==> src/rtl/game_evt_pkg.sv <==
// rtl/game_evt_pkg.sv - shared types and event-id constants for game_event_scheduler
package game_evt_pkg;

  typedef enum logic [1:0] {
    ST_PLAY      = 2'd0,
    ST_DYING     = 2'd1,
    ST_GAME_OVER = 2'd2
  } game_state_e;

  // Number ids start at EVT_NUM_BASE; operand and water ids are offsets past the last number id.
  localparam int EVT_NUM_BASE = 0;
  localparam int EVT_OP_BASE  = 0;
  localparam int EVT_WATER    = 2;

  function automatic int evt_id_width(input int numbers);
    return $clog2(numbers + 3);
  endfunction

endpackage

==> src/rtl/game_event_scheduler_rr_arbiter.sv <==
// rtl/game_event_scheduler_rr_arbiter.sv - N-request round-robin arbiter with advance enable
module rr_arbiter #(
  parameter int N  = 5,
  parameter int PW = (N > 1) ? $clog2(N) : 1
) (
  input  logic          clk,
  input  logic          reset,
  input  logic          clr_i,
  input  logic          en_i,
  input  logic [N-1:0]  req_i,
  output logic [N-1:0]  gnt_o,
  output logic [PW-1:0] gnt_idx_o,
  output logic          valid_o
);

  logic [PW-1:0] ptr_q, ptr_d;
  logic [N-1:0]  gnt;
  logic [PW-1:0] gnt_idx;
  logic          found;

  // Scan starts at the pointer and wraps, so the last granted source gets lowest priority.
  always_comb begin : scan
    int idx;
    idx     = 0;
    gnt     = '0;
    gnt_idx = '0;
    found   = 1'b0;
    for (int i = 0; i < N; i++) begin
      idx = int'(ptr_q) + i;
      if (idx >= N) idx = idx - N;
      if (!found && req_i[idx]) begin
        found        = 1'b1;
        gnt[idx]     = 1'b1;
        gnt_idx      = PW'(idx);
      end
    end
  end

  always_comb begin
    ptr_d = ptr_q;
    if (clr_i) begin
      ptr_d = '0;
    end else if (en_i && found) begin
      ptr_d = (gnt_idx == PW'(N - 1)) ? '0 : gnt_idx + PW'(1);
    end
  end

  always_ff @(posedge clk) begin
    if (reset) ptr_q <= '0;
    else       ptr_q <= ptr_d;
  end

  assign gnt_o     = en_i ? gnt : '0;
  assign gnt_idx_o = gnt_idx;
  assign valid_o   = en_i && found;

endmodule

==> src/rtl/game_event_scheduler.sv <==
// rtl/game_event_scheduler.sv - collision pulse serialiser, game-flow FSM and lives counter
// Optional GAME_EVT_DROP_CNT_EN builds the saturating lost-hit counter behind dropCount.
module game_event_scheduler
  import game_evt_pkg::*;
#(
  parameter int NUMBERS       = 3,
  parameter int INIT_LIVES    = 3,
  parameter int DEATH_FRAMES  = 60,
  parameter int MAX_PER_FRAME = 2
) (
  input  logic                            clk,
  input  logic                            reset,
  input  logic                            startOfFrame,
  input  logic [NUMBERS-1:0]              numberHit,
  input  logic [1:0]                      operandHit,
  input  logic                            waterCollision,
  input  logic                            startBtn,
  input  logic                            evtReady,
  output logic                            evtValid,
  output logic [evt_id_width(NUMBERS)-1:0] evtId,
  output logic                            freeze,
  output logic [3:0]                      lives,
  output logic                            gameOver,
  output logic [7:0]                      dropCount
);

  localparam int NSRC = NUMBERS + 3;
  localparam int NRR  = NUMBERS + 2;
  localparam int WIDX = NUMBERS + EVT_WATER;
  localparam int IW   = evt_id_width(NUMBERS);
  localparam int PW   = (NRR > 1) ? $clog2(NRR) : 1;
  localparam int CW   = $clog2(MAX_PER_FRAME + 1);
  localparam int DW   = $clog2(DEATH_FRAMES + 1);

  game_state_e   state_q;
  logic [NSRC-1:0] pend_q;
  logic [CW-1:0] frame_cnt_q;
  logic [DW-1:0] death_cnt_q;
  logic          water_flag_q;
  logic          evt_valid_q;
  logic [IW-1:0] evt_id_q;
  logic          freeze_q;
  logic          game_over_q;
  logic [3:0]    lives_q;

  logic            playing, slot_free, cap_ok, water_gnt, water_set, rr_en, rr_valid, restart;
  logic [NRR-1:0]  rr_gnt;
  logic [PW-1:0]   rr_idx;
  logic [NSRC-1:0] pulses, gnt_all;

  assign playing   = (state_q == ST_PLAY);
  assign slot_free = !evt_valid_q || evtReady;
  assign cap_ok    = (frame_cnt_q != CW'(MAX_PER_FRAME));
  assign water_gnt = playing && slot_free && pend_q[WIDX];
  assign rr_en     = playing && slot_free && !pend_q[WIDX] && cap_ok;
  assign water_set = waterCollision && !water_flag_q;
  assign pulses    = playing ? {water_set, operandHit, numberHit} : '0;
  assign gnt_all   = {water_gnt, rr_gnt};
  assign restart   = (state_q == ST_GAME_OVER) && startBtn;

  rr_arbiter #(.N(NRR), .PW(PW)) u_rr (
    .clk       (clk),
    .reset     (reset),
    .clr_i     (restart),
    .en_i      (rr_en),
    .req_i     (pend_q[NRR-1:0]),
    .gnt_o     (rr_gnt),
    .gnt_idx_o (rr_idx),
    .valid_o   (rr_valid)
  );

  always_ff @(posedge clk) begin
    if (reset) begin
      state_q      <= ST_PLAY;
      pend_q       <= '0;
      frame_cnt_q  <= '0;
      death_cnt_q  <= '0;
      water_flag_q <= 1'b0;
      evt_valid_q  <= 1'b0;
      evt_id_q     <= '0;
      freeze_q     <= 1'b0;
      game_over_q  <= 1'b0;
      lives_q      <= 4'(INIT_LIVES);
    end else begin
      if (slot_free) evt_valid_q <= 1'b0;
      if (water_gnt) begin
        evt_valid_q <= 1'b1;
        evt_id_q    <= IW'(WIDX);
      end else if (rr_valid) begin
        evt_valid_q <= 1'b1;
        evt_id_q    <= IW'(EVT_NUM_BASE + int'(rr_idx));
      end

      // A pulse landing on a source in its grant cycle keeps the bit set for a second event.
      pend_q      <= (pend_q & ~gnt_all) | pulses;
      frame_cnt_q <= startOfFrame ? CW'(rr_valid) : frame_cnt_q + CW'(rr_valid);

      if (startOfFrame)                    water_flag_q <= 1'b0;
      else if (playing && waterCollision)  water_flag_q <= 1'b1;

      case (state_q)
        ST_PLAY: begin
          if (water_gnt) begin
            pend_q   <= '0;
            freeze_q <= 1'b1;
            if (lives_q > 4'd1) begin
              state_q     <= ST_DYING;
              lives_q     <= lives_q - 4'd1;
              death_cnt_q <= '0;
            end else begin
              state_q     <= ST_GAME_OVER;
              lives_q     <= 4'd0;
              game_over_q <= 1'b1;
            end
          end
        end
        ST_DYING: begin
          if (startOfFrame) begin
            if (death_cnt_q == DW'(DEATH_FRAMES - 1)) begin
              state_q  <= ST_PLAY;
              freeze_q <= 1'b0;
            end else begin
              death_cnt_q <= death_cnt_q + DW'(1);
            end
          end
        end
        ST_GAME_OVER: begin
          if (startBtn) begin
            state_q     <= ST_PLAY;
            lives_q     <= 4'(INIT_LIVES);
            pend_q      <= '0;
            freeze_q    <= 1'b0;
            game_over_q <= 1'b0;
          end
        end
        default: state_q <= ST_PLAY;
      endcase
    end
  end

`ifdef GAME_EVT_DROP_CNT_EN
  logic [7:0] drop_cnt_q;

  always_ff @(posedge clk) begin
    if (reset || restart) begin
      drop_cnt_q <= 8'd0;
    end else if (|(pulses & pend_q & ~gnt_all) && (drop_cnt_q != 8'hFF)) begin
      drop_cnt_q <= drop_cnt_q + 8'd1;
    end
  end

  assign dropCount = drop_cnt_q;
`else
  assign dropCount = 8'd0;
`endif

  assign evtValid = evt_valid_q;
  assign evtId    = evt_id_q;
  assign freeze   = freeze_q;
  assign lives    = lives_q;
  assign gameOver = game_over_q;

endmodule

==> config.mk <==
export PLATFORM = ihp-sg13g2
export DESIGN_NAME = game_event_scheduler
export DESIGN_NICKNAME = d
export VERILOG_FILES = /design/src/rtl/game_evt_pkg.sv /design/src/rtl/game_event_scheduler_rr_arbiter.sv /design/src/rtl/game_event_scheduler.sv
export SDC_FILE = /design/constraint.sdc
export NUM_CORES = 1
export LEC_CHECK = 0
export BUFFER_PORTS_ARGS = -buffer_cell sg13g2_buf_2
export CORE_ASPECT_RATIO = 1.5
export CORE_MARGIN = 20
export CORE_UTILIZATION = 35
export DETAILED_ROUTE_END_ITERATION = 16
export SLEW_MARGIN = 20
export SYNTH_ARGS = -nofsm -noshare
export SYNTH_HDL_FRONTEND = slang
export SYNTH_SLANG_ARGS = --single-unit
==> constraint.sdc <==
create_clock -name clk -period 2.1 [get_ports clk]
set_input_delay 0.105 -clock clk [delete_from_list [all_inputs] [get_ports clk]]
set_output_delay 0.105 -clock clk [all_outputs]
set_load 0.01 [all_outputs]
; After elaboration in Yosys (flattened, before gate mapping)
; Index checks and enable logic that the tools add are counted.
[classes]
n_mux = 80
n_addsub = 13
n_reduce_logical = 39
bitwise = 7
n_eq_ne = 12
magnitude_cmp = 16
[ops]
columns = cell, n
row1 = $ge 32x1->1 const B, 5
row2 = $lt 32x5->1 const B, 5
row3 = $mux 32, 5
row4 = $ge 32x4->1 const B, 4
row5 = $sub 32x4->32 const B, 4
row6 = $mux 6, 7
row7 = $mux 1, 30
row8 = $mux 5, 6
row9 = $mux 3, 8
row10 = $pmux 6 s2, 2
row11 = $or 5x5->5, 4
row12 = $logic_and 1x1->1, 17
row13 = $bmux 1 s3, 5
row14 = $demux 1 s3, 5
row15 = $mux 4, 3
row16 = $ne 2x2->1 const B, 6
row17 = $mux 2, 5
row18 = $reduce_and 5->1, 2
row19 = $add 3x2->4 const B, 2
row20 = $pmux 4 s2, 1
row21 = $reduce_and 4->1, 2
row22 = $logic_not 1->1, 7
row23 = $add 6x1->6 const B, 1
row24 = $and 6x6->6, 1
row25 = other kinds (24), 30
[totals]
ff_bits = 30
output_inout_bits = 18

; Depth between registers and ports, before layout
; Gate-level depths: netlist of run 1.
[depth]
word_depth = 24
ltp_mapped = 11
depth_no_buf = 8

; Hierarchy
; A second synthesis of run 1 with hierarchy kept.
[hier_totals]
cells_unflattened = 319
area_unflattened_um2 = 4374.2
[by_module_without_submodules]
columns = mod, cells_per_inst, area_each_um2, n_inst
row1 = game_event_scheduler, 170, 2666.9, 1
row2 = rr_arbiter, 149, 1707.3, 1

; Least setup slack after synthesis of run 1
; No wires, ideal clock.
[synth_path]
kind = reg2reg
from = register u_rr.ptr_q[1]
to = register evt_id_q[2] (netlist: evtId[2])
path_stages_with_launch = 12
setup_slack_ps = 450
t_arrival_ps = 1525
setup_time_ps = 124
cell_sequence = dfrbpq_1 > buf_8 > mux2_2 > mux2_1 > a221oi_1 > buf_2 > o21ai_1 > or4_1 > and2_2 > buf_8 > nor3_1 > nor3_2
[synth_via]
elab_chain_cells = 20
word_cells_on_any_way = 56
cone_classes = 9 x add/sub / 5 x order compare / 32 x mux / 10 x reduce/logical
[synth_rtl]
columns = element, line
row1 = "start, declared", game_event_scheduler_rr_arbiter.sv:16  ; logic [PW-1:0] ptr_q, ptr_d;
row2 = "start signal, assigned", game_event_scheduler_rr_arbiter.sv:50  ; else ptr_q <= ptr_d;
row3 = "parallel branches: the longest is 20 deep, another holds $sub 32x4->32", -
row4 = "end signal, assigned", game_event_scheduler.sv:88  ; evt_id_q <= IW'(WIDX);
row5 = "end signal, assigned", game_event_scheduler.sv:91  ; evt_id_q <= IW'(EVT_NUM_BASE + int'(rr_idx));
row6 = "end, declared", game_event_scheduler.sv:41  ; logic [IW-1:0] evt_id_q;
; Parallel ways; which one is timed is not known. The select of a mux whose other input is x is not followed.
; A chain may end at the register's enable or synchronous reset.

; Worst setup path in the final report of run 1
[layout_path]
from = register u_rr.ptr_q[1]
to = register u_rr.ptr_q[0]
[layout_via]
elab_chain_cells = 20
word_cells_on_any_way = 56
cone_classes = 10 x add/sub / 5 x order compare / 1 x eq/ne / 31 x mux / 9 x reduce/logical
[layout_rtl]
columns = element
row1 = "parallel branches: the longest is 20 deep, another holds $sub 32x4->32"
; Parallel ways; which one is timed is not known. The select of a mux whose other input is x is not followed.

==> results.toml, run 1 <==
[outcome]
status = "finished, final reports clean"

[route]
route.detailed.drc = 0
drt_pass1_iterations = 4
route.detailed.vias_per_inst = 6.63
detailroute.via_count = 2652
postRouteAntennaNets = 0
wl_per_cell_um = 26.0
drt-initial-drc-count = 186
drt_wl_total_um = 10400

[timing]
achievable_clock_frequency_ghz = 0.512
layout_min_cycle_time_ps = 1950
final-max-slew-violation-count = 0
grt_setup_unrepaired = "no"
worst_tran_pin_value_ps = 346
fin_tns_setup_ps = 0
drv_fanout = 0
timing.clock.skew_ps = 4.54
finalSetupViolations = 0
relSlewSlack_pct = 86.2
worst_setup_slack_final_ps = 146
finalHoldViolations = 0
layout_worst_path_cycle_share_pct = 93.1

[cts]
worstSkewPairLatency_ps = 220
ctsHoldBuffers = 0
postCtsSetupRepairBufs = 0
tritoncts.num_buffers = 9
cts-root-buf = "buf_4"
clock-sinks = 30
ctsLongestPathBuffers = 2
cts_tree = "built"
clkTransAtPathRegs_ps = 40
htreeDepth = 3
ctsResizeCount = 0

[synth]
mapped_cell_area_mm2 = 0.00449
synthesis.yosys.warnings = 1
synth.top_cell.area_share_pct = 32.7
synth-compound-area-share_pct = 20.4
synth_comb_area_leader = "simple AND/OR/NAND/NOR gates"
synthSimpleGateAreaFrac_pct = 30.9
synth.area.mux_share_pct = 5.41
synthXorXnorAreaFrac_pct = 2.26
synth_ff_type = "dfrbpq_1"
post_synth.cell_area_avg_um2 = 13.6
yosys.cell_types.count = 36
ys_ff_latch = 30
yosys-top-cells-area = "dfrbpq_1, a21oi_1, o21ai_1, a221oi_1, nand2_1"
synth-seq-area-share_pct = 32.7
synth_top_cell_by_area = "dfrbpq_1"
gate_count_of_the_mapped_netlist = 331

[run]
max_cap_violations = 0

[worst_setup_path]
regToRegStartpoint = "u_rr.ptr_q[1]"
critPathRequiredTime_ps = 2180
start_kind = "register"
critical_path_arrival_ps = 2030
critical_path_peak_fanout = 8
timing_worst_setup_path_type = "register to register"
endpoint_kind = "register"
reg_to_reg_end = "u_rr.ptr_q[0]"
rr_worst_depth = 11
reg2reg_slack_ps = 150

[place]
placed_cells = 389
finalWeightedCongestion = 0.505
hpwlAfterDp_um = 8470
quantity_of_i_o_buffers_inserted_on_ports = 20
dp_slack_ps = 192

[hold_path]
hp-start = "operandHit[1]"
min_path_cells = 3
hold_end = "pend_q[4]"
hold_path_class = "input pin to register"

[layout]
final_util_pct = 41.3
insertedDiodeCount = 0
filler_free_cell_count_of_the_finished_design = 400
nets_final = 411
area_growth_syn_to_layout_pct = 12.0
final_layout_size_suffix_gt1_share_pct = 10.3

[global_route]
overflow = 0
grt_antenna_before_repair = 0
grt_max_degree = 9
grt_pass1_vias = 2428
global_route.usage.total_pct = 6.15
grt_first_pass_wirelength_um = 16100

[die]
tap-cell-count = 0
std_cell_rows = 35
core_area_mm2 = 0.0122
starting_density_of_the_core_pct = 36.8
die_h_um = 179
fp.dieArea_mm2 = 0.0237
design.portCount = 29
die-width_um = 133

[pwr]
leakagePower_nw = 457
ir_drop_uv = 3000
power-per-cell-area_mw_per_mm2 = 503
==> Yosys cell counts (all sizes together) (2+ instances only) <==
| master | count |
|---|---|
| a21o | 6 |
| a21oi | 33 |
| a221oi | 17 |
| a22oi | 3 |
| and2 | 13 |
| and3 | 5 |
| buf | 30 |
| dfrbpq | 30 |
| inv | 9 |
| mux2 | 7 |
| mux4 | 3 |
| nand2 | 30 |
| nand2b | 14 |
| nand3 | 7 |
| nand3b | 2 |
| nand4 | 7 |
| nor2 | 30 |
| nor2b | 11 |
| nor3 | 19 |
| nor4 | 4 |
| o21ai | 29 |
| or2 | 7 |
| or3 | 3 |
| or4 | 2 |
| xnor2 | 3 |
| xor2 | 4 |
==> critical path, stage by stage (launching register included) <==
cell and delay, ps:
dfrbpq_1 200, buf_2 150, buf_1 180, nor2b_1 110, a221oi_1 170, a21o_1 140, and2_1 180, or4_1 150
and2_2 160, buf_4 130, nand4_1 90, a221oi_1 160
==> worst max path at each step <==
stage | startpoint | end | slack, ps | cells past startpoint
2_1_floorplan | u_rr.ptr_q[1] | evtId[2] | 450 | 11
5_1_grt | u_rr.ptr_q[0] | pend_q[3] | 40 | 10
4_1_cts | u_rr.ptr_q[0] | u_rr.ptr_q[0] | 150 | 10
3_5_place_dp | u_rr.ptr_q[0] | u_rr.ptr_q[0] | 190 | 10
6_report | u_rr.ptr_q[1] | u_rr.ptr_q[0] | 150 | 11
3_3_place_gp | u_rr.ptr_q[0] | u_rr.ptr_q[0] | 230 | 9
==> power breakdown <==
part | internal (mW) | total, mW | switching (mW)
combinational | 0.504 | 1.28 | 0.775
clock | 0.159 | 0.301 | 0.141
sequential | 0.895 | 0.949 | 0.0547
==> flip-flops by register name, summed over array words and instances (netlist names), 2 cells and up <==
signal	cells
evtId	3
pend_q	6
frame_cnt_q	2
u_rr.ptr_q	3
state_q	2
death_cnt_q	6
lives	4
==> layout by cell type (no fill, tap or decap), types with 8 or more instances in the layout <==
| cell type | count |
|---|---|
| a21oi_1 | 33 |
| nand2_1 | 30 |
| dfrbpq_1 | 30 |
| tiehi | 30 |
| o21ai_1 | 29 |
| buf_1 | 28 |
| nor2_1 | 27 |
| buf_2 | 23 |
| nor3_1 | 18 |
| a221oi_1 | 17 |
| nand2b_1 | 14 |
| and2_1 | 12 |
| inv_1 | 11 |
| nor2b_1 | 10 |
| buf_4 | 10 |
| tielo | 8 |
==> layer usage <==
layer | GRT usage [%] | up-vias | wire, um
Metal5 | 0 | - | 0
Metal2 | 18.8 | 1209 | 5810
Metal4 | 0.405 | 0 | 1010
Metal3 | 7.13 | 138 | 3580
Metal1 | - | 1305 | -
==> kinds of logic (layout without fill, tap and decap cells) <==
family          after synthesis  after routing
compound gates               88             88
flops                        30             30
buf+inv                      39             72
xor+xnor                      7              7
other cells                   2             38
mux                          10             10
simple gates                155            155
==> area by class of cell <==
class                   count  area [um2]
flip-flops and latches     30        1470
clock inverters             2        10.9
multi-input cells         260        2670
tie cells                  38         276
repair buffers             52         426
inverters                   9        49.0
clock buffers               9         131
fillers                   804        7160
==> per-stage QoR <==
step                      power (mW)  cell area [um2]  hold WS (ps)
after floorplan                 1.92             4750           164
after global placement          2.20             4870           277
after detailed placement        2.21             4870           287
after CTS                       2.51             5020          52.9
after global routing            2.69             5030          50.5
final                           2.53             5030          64.2
(Power assumes the default switching activity.)
==> inputs of run 2 (changes only) <==
- SETUP_SLACK_MARGIN: default -> 0.15
- SYNTH_HIERARCHICAL: default -> 1
==> results.toml, run 2 <==
[outcome]
status = "finished, final reports clean"

[layout]
final_layout_size_suffix_gt1_share_pct = 11.8
insertedDiodeCount = 0
layout.cells.most_common = "tiehi"
mostFrequentLayoutCells = "tiehi, dfrbpq_1, buf_1, inv_1, buf_2"
area_growth_syn_to_layout_pct = 14.5
nets_final = 409

[cts]
worstSkewPairLatency_ps = 220
ctsLongestPathBuffers = 2
cts-root-buf = "buf_4"
clkTransAtPathRegs_ps = 40
ctsHoldBuffers = 0
tritoncts.num_buffers = 9
htreeDepth = 3
clock-sinks = 30
cts_tree = "built"

[die]
std_cell_rows = 35
design.portCount = 29
tap-cell-count = 0
core_area_mm2 = 0.0120
die_h_um = 177
die-width_um = 131
starting_density_of_the_core_pct = 36.4
fp.dieArea_mm2 = 0.0232

[synth]
post_synth.cell_area_avg_um2 = 13.7
synth_ff_type = "dfrbpq_1"
synthesis.yosys.warnings = 4
synth.top_cell.area_share_pct = 33.6
mapped_cell_area_mm2 = 0.00437
ys_ff_latch = 30
synth-seq-area-share_pct = 33.6
gate_count_of_the_mapped_netlist = 319
synth_top_cell_by_area = "dfrbpq_1"
yosys.cell_types.count = 37
yosysMostFrequentCell = "dfrbpq_1"
yosys-top-cells-area = "dfrbpq_1, mux4_1, o21ai_1, nor2_1, a21oi_1"
post_synth_most_frequent_cells = "dfrbpq_1, inv_1, nor2_1, nand2_1, o21ai_1"

[worst_setup_path]
critical_path_peak_fanout = 8
rr_worst_depth = 12
critical_path_arrival_ps = 1920
endpoint_kind = "register"
start_kind = "register"
timing_worst_setup_path_type = "register to register"
critPathRequiredTime_ps = 2200

[route]
route.detailed.drc = 0
drt_pass1_iterations = 5
route.detailed.vias_per_inst = 6.35
wl_per_cell_um = 23.5
postRouteAntennaNets = 0
drt-initial-drc-count = 161
drt_wl_total_um = 9350
detailroute.via_count = 2527

[run]
max_cap_violations = 0

[timing]
worst_tran_pin_value_ps = 347
fin_tns_setup_ps = 0
layout_worst_path_cycle_share_pct = 86.7
drv_fanout = 0
layout_min_cycle_time_ps = 1820
finalSetupViolations = 0
finalHoldViolations = 0
grt_setup_unrepaired = "no"
relSlewSlack_pct = 86.2
final-max-slew-violation-count = 0
timing.clock.skew_ps = 3.61
achievable_clock_frequency_ghz = 0.549

[pwr]
switching_share_pct = 36.1
cellInternalPower_mw = 1.62
power.sequential.fraction_pct = 38.6
switchingPower_mw = 0.913
power.combinational.fraction_pct = 49.6
ir_drop_uv = 2630
fin_total_pwr_mw = 2.53
leakagePower_nw = 447
p_clk_share_pct = 11.8
power-per-cell-area_mw_per_mm2 = 505

[global_route]
grt_antenna_before_repair = 0
grt_pass1_vias = 2306
grt_first_pass_wirelength_um = 14700
global_route.usage.total_pct = 5.57
overflow = 0
grt_max_degree = 9

[place]
finalWeightedCongestion = 0.494
hpwlAfterDp_um = 7480
quantity_of_i_o_buffers_inserted_on_ports = 20

[hold_path]
hold_path_class = "input pin to register"
min_path_cells = 2
==> run 2: cell count changes after synthesis, moves of 7 or more <==
cell,change
inv_1,+16
a21oi_1,-14
o21ai_1,-9
nand2_1,-7
nand3_1,+11
a221oi_1,-8
==> run 2: final cells by class <==
| class | instances | area, um2 |
|---|---|---|
| Fill cell | 789 | 6990 |
| Multi-Input combinational cell | 236 | 2490 |
| Sequential cell | 30 | 1470 |
| Timing Repair Buffer | 56 | 475 |
| Tie cell | 38 | 276 |
| Inverter | 27 | 151 |
| Clock buffer | 9 | 131 |
| Clock inverter | 2 | 10.9 |
==> run 2: final timing paths <==
| check | startpoint | end | slack [ps] |
|---|---|---|---|
| hold / removal | startOfFrame | water_flag_q | 40 |
| hold reg to reg | gameOver | gameOver | 310 |
| setup / recovery | pend_q[3] | pend_q[2] | 280 |
| setup reg to reg | pend_q[3] | pend_q[2] | 280 |
==> run 2: cell families after synthesis <==
logic type | count (synthesis) | share of synthesized area (%)
DFF | 30 | 33.6
xor gates and xnor gates | 2 | 0.664
buffers and inverters | 50 | 9.29
and+or+nand+nor | 155 | 32.7
AOI/OAI and AO/OA | 69 | 16.8
other | 3 | 0.498
muxes | 10 | 6.43
==> run 2: layer usage <==
| metal | vias up | routed length, um | track usage (%) |
|---|---|---|---|
| Metal4 | 0 | 763 | 0 |
| Metal2 | 1127 | 5180 | 16.5 |
| Metal3 | 127 | 3410 | 7.11 |
| Metal1 | 1273 | - | - |
| Metal5 | - | 0 | 0 |
==> run 2: worst max-delay path, stage by stage, from the launching register on <==
cell and delay [ps]:
dfrbpq_1 200, buf_1 160, or2_1 160, mux4_1 240, a21o_2 180, a221oi_1 160
buf_2 130, or3_1 90, nand3b_1 110, nor2_1 80, inv_1 40, a22oi_1 80
nor3_1 50
==> run 2: repair_timing <==
action / 4_1_cts / 5_1_grt
setup buffers: 0 / 13
setup endpoints to repair: 0 / 11
resized for setup: 0 / 7
hold endpoints to repair: 0 / 0
==> run 2: per-stage QoR <==
stage | cell area (um2) | worst slack, ps | hold WS (ps) | util [%] | cells
floorplan | 4630 | 529 | 164 | - | 354
detailed placement | 4730 | 198 | 275 | 39.4 | 374
global placement | 4730 | 239 | 274 | 39.4 | 374
finish | 5010 | 279 | 42.9 | 41.7 | 398
global route | 5010 | 146 | 28.3 | 41.7 | 398
CTS | 4870 | 186 | 35.9 | 40.6 | 385
==> run 2: power by group through the flow <==
| stage | registers, mW | logic [mW] | clock network, mW |
|---|---|---|---|
| after global placement | 0.980 | 1.12 | 0 |
| after detailed placement | 0.983 | 1.12 | 0 |
| final | 0.976 | 1.26 | 0.298 |
| after global routing | 0.988 | 1.38 | 0.332 |
| after floorplan | 0.951 | 0.903 | 0 |
| after CTS | 0.975 | 1.13 | 0.307 |
==> inputs of run 3 (changes only) <==
- BUFFER_PORTS_ARGS: -buffer_cell sg13g2_buf_2 -> default
- DONT_BUFFER_PORTS: default -> 1
==> results.toml, run 3 (synthesis gave the netlist of run 2 again) <==
[global_route]
grt_first_pass_wirelength_um = 14200
grt_antenna_before_repair = 0
global_route.usage.total_pct = 5.48
grt_pass1_vias = 2227
grt_max_degree = 19
overflow = 0

[cts]
clock-sinks = 30
cts-root-buf = "buf_4"
worstSkewPairLatency_ps = 220
clkTransAtPathRegs_ps = 40
cts_tree = "built"
ctsLongestPathBuffers = 2
htreeDepth = 3
tritoncts.num_buffers = 9

[hold_path]
hold_path_class = "input pin to register"

[timing]
fin_tns_setup_ps = 0
layout_min_cycle_time_ps = 1820
relSlewSlack_pct = 85.5
timing.clock.skew_ps = 4.63
layout_worst_path_cycle_share_pct = 86.4
finalHoldViolations = 0
hold-worst-slack_ps = 19.6
grt_setup_unrepaired = "no"
final-max-slew-violation-count = 0
worst_tran_pin_value_ps = 362
drv_fanout = 0
finalSetupViolations = 0
achievable_clock_frequency_ghz = 0.551

[place]
hpwlAfterDp_um = 7100
quantity_of_i_o_buffers_inserted_on_ports = 0
placed_cells = 353
placedInstanceArea_mm2 = 0.00454
finalWeightedCongestion = 0.492

[die]
fp.dieArea_mm2 = 0.0232
core_area_mm2 = 0.0120
std_cell_rows = 35
starting_density_of_the_core_pct = 36.4
tap-cell-count = 0
design.portCount = 29
die-width_um = 131
die_h_um = 177

[worst_setup_path]
timing.critical_path.max_delay_family = "simple AND/OR/NAND/NOR gates"
timing_worst_setup_path_type = "register to register"
cp_num_buf_inv = 4
crit_chain = "buf_1, mux4_1, buf_1, mux2_1, inv_1, a221oi_1, or3_1, nand3b_1, nor2_1, inv_1, a22oi_1, nor3_1"
critical_path_arrival_ps = 1910
critPathRequiredTime_ps = 2190
critical_path_peak_fanout = 7
slowest_delay_ps = 290
library_cell_contributing_the_largest_single_delay_on_the_critical_path = "dfrbpq_1"
endpoint_kind = "register"
start_kind = "register"

[layout]
filler_free_cell_count_of_the_finished_design = 373
layout.cells.most_common = "tiehi"
finalInstanceArea_mm2 = 0.00480
final_layout_size_suffix_gt1_share_pct = 5.90
nets_final = 384
insertedDiodeCount = 0
final_util_pct = 40.0
mostFrequentLayoutCells = "tiehi, dfrbpq_1, inv_1, nor2_1, nand2_1"
area_growth_syn_to_layout_pct = 9.71

[route]
route.detailed.vias_per_inst = 6.32
detailroute.via_count = 2358
drt-initial-drc-count = 162
drt_wl_total_um = 9090
wl_per_cell_um = 24.4
postRouteAntennaNets = 0
drt_pass1_iterations = 4
route.detailed.drc = 0

[outcome]
status = "finished, final reports clean"

[pwr]
leakagePower_nw = 464
power-per-cell-area_mw_per_mm2 = 500
ir_drop_uv = 5500

[run]
max_cap_violations = 0
run 3: power breakdown:
part | total [mW] | internal, mW | switching [mW]
registers | 0.991 | 0.902 | 0.0896
clock network | 0.297 | 0.159 | 0.138
logic | 1.11 | 0.476 | 0.636
run 3: worst reg2reg max path, stage by stage, from the launching register on:
cell and delay (ps):
dfrbpq_1 290, buf_1 180, mux4_1 130, buf_1 130
mux2_1 180, inv_1 50, a221oi_1 220, or3_1 150
nand3b_1 130, nor2_1 80, inv_1 40, a22oi_1 70
nor3_1 50
run 3: timing repair:
| action | in CTS | in global routing |
|---|---|---|
| setup endpoints to repair | 0 | 9 |
| endpoints found under the hold margin | 18 | 2 |
| hold buffers | 3 | 2 |
| gates resized for setup | 0 | 2 |
| setup buffers | 0 | 2 |
run 3: area by class of cell:
class / count / area (um2)
Clock inverter: 2 / 10.9
Tie cell: 38 / 276
Multi-Input combinational cell: 236 / 2480
Fill cell: 780 / 7200
Sequential cell: 30 / 1470
Inverter: 27 / 151
Clock buffer: 9 / 131
Timing Repair Buffer: 31 / 278
run 3: stage by stage:
step	setup WS (ps)	power, mW
floorplan	529	1.85
finish	285	2.40
global placement	200	2.07
global route	150	2.58
detailed placement	221	2.07
CTS	194	2.38
run 3: path summary, 6_finish.rpt:
| kind | startpoint | to | slack (ps) | cells past startpoint |
|---|---|---|---|---|
| max | u_rr/ptr_q[1] | pend_q[2] | 280 | 12 |
| max reg2reg | u_rr/ptr_q[1] | pend_q[2] | 280 | 12 |
| min reg2reg | water_flag_q | water_flag_q | 320 | 2 |
| min | numberHit[1] | pend_q[1] | 20 | 2 |
run 3: routing by layer:
metal   vias up  wire length [um]  global-route usage, %
Metal1     1219                 -                      -
Metal2     1053              5050                   15.8
Metal3       86              3420                   7.25
Metal4        0               608                      0
Metal5        -                 0                      0
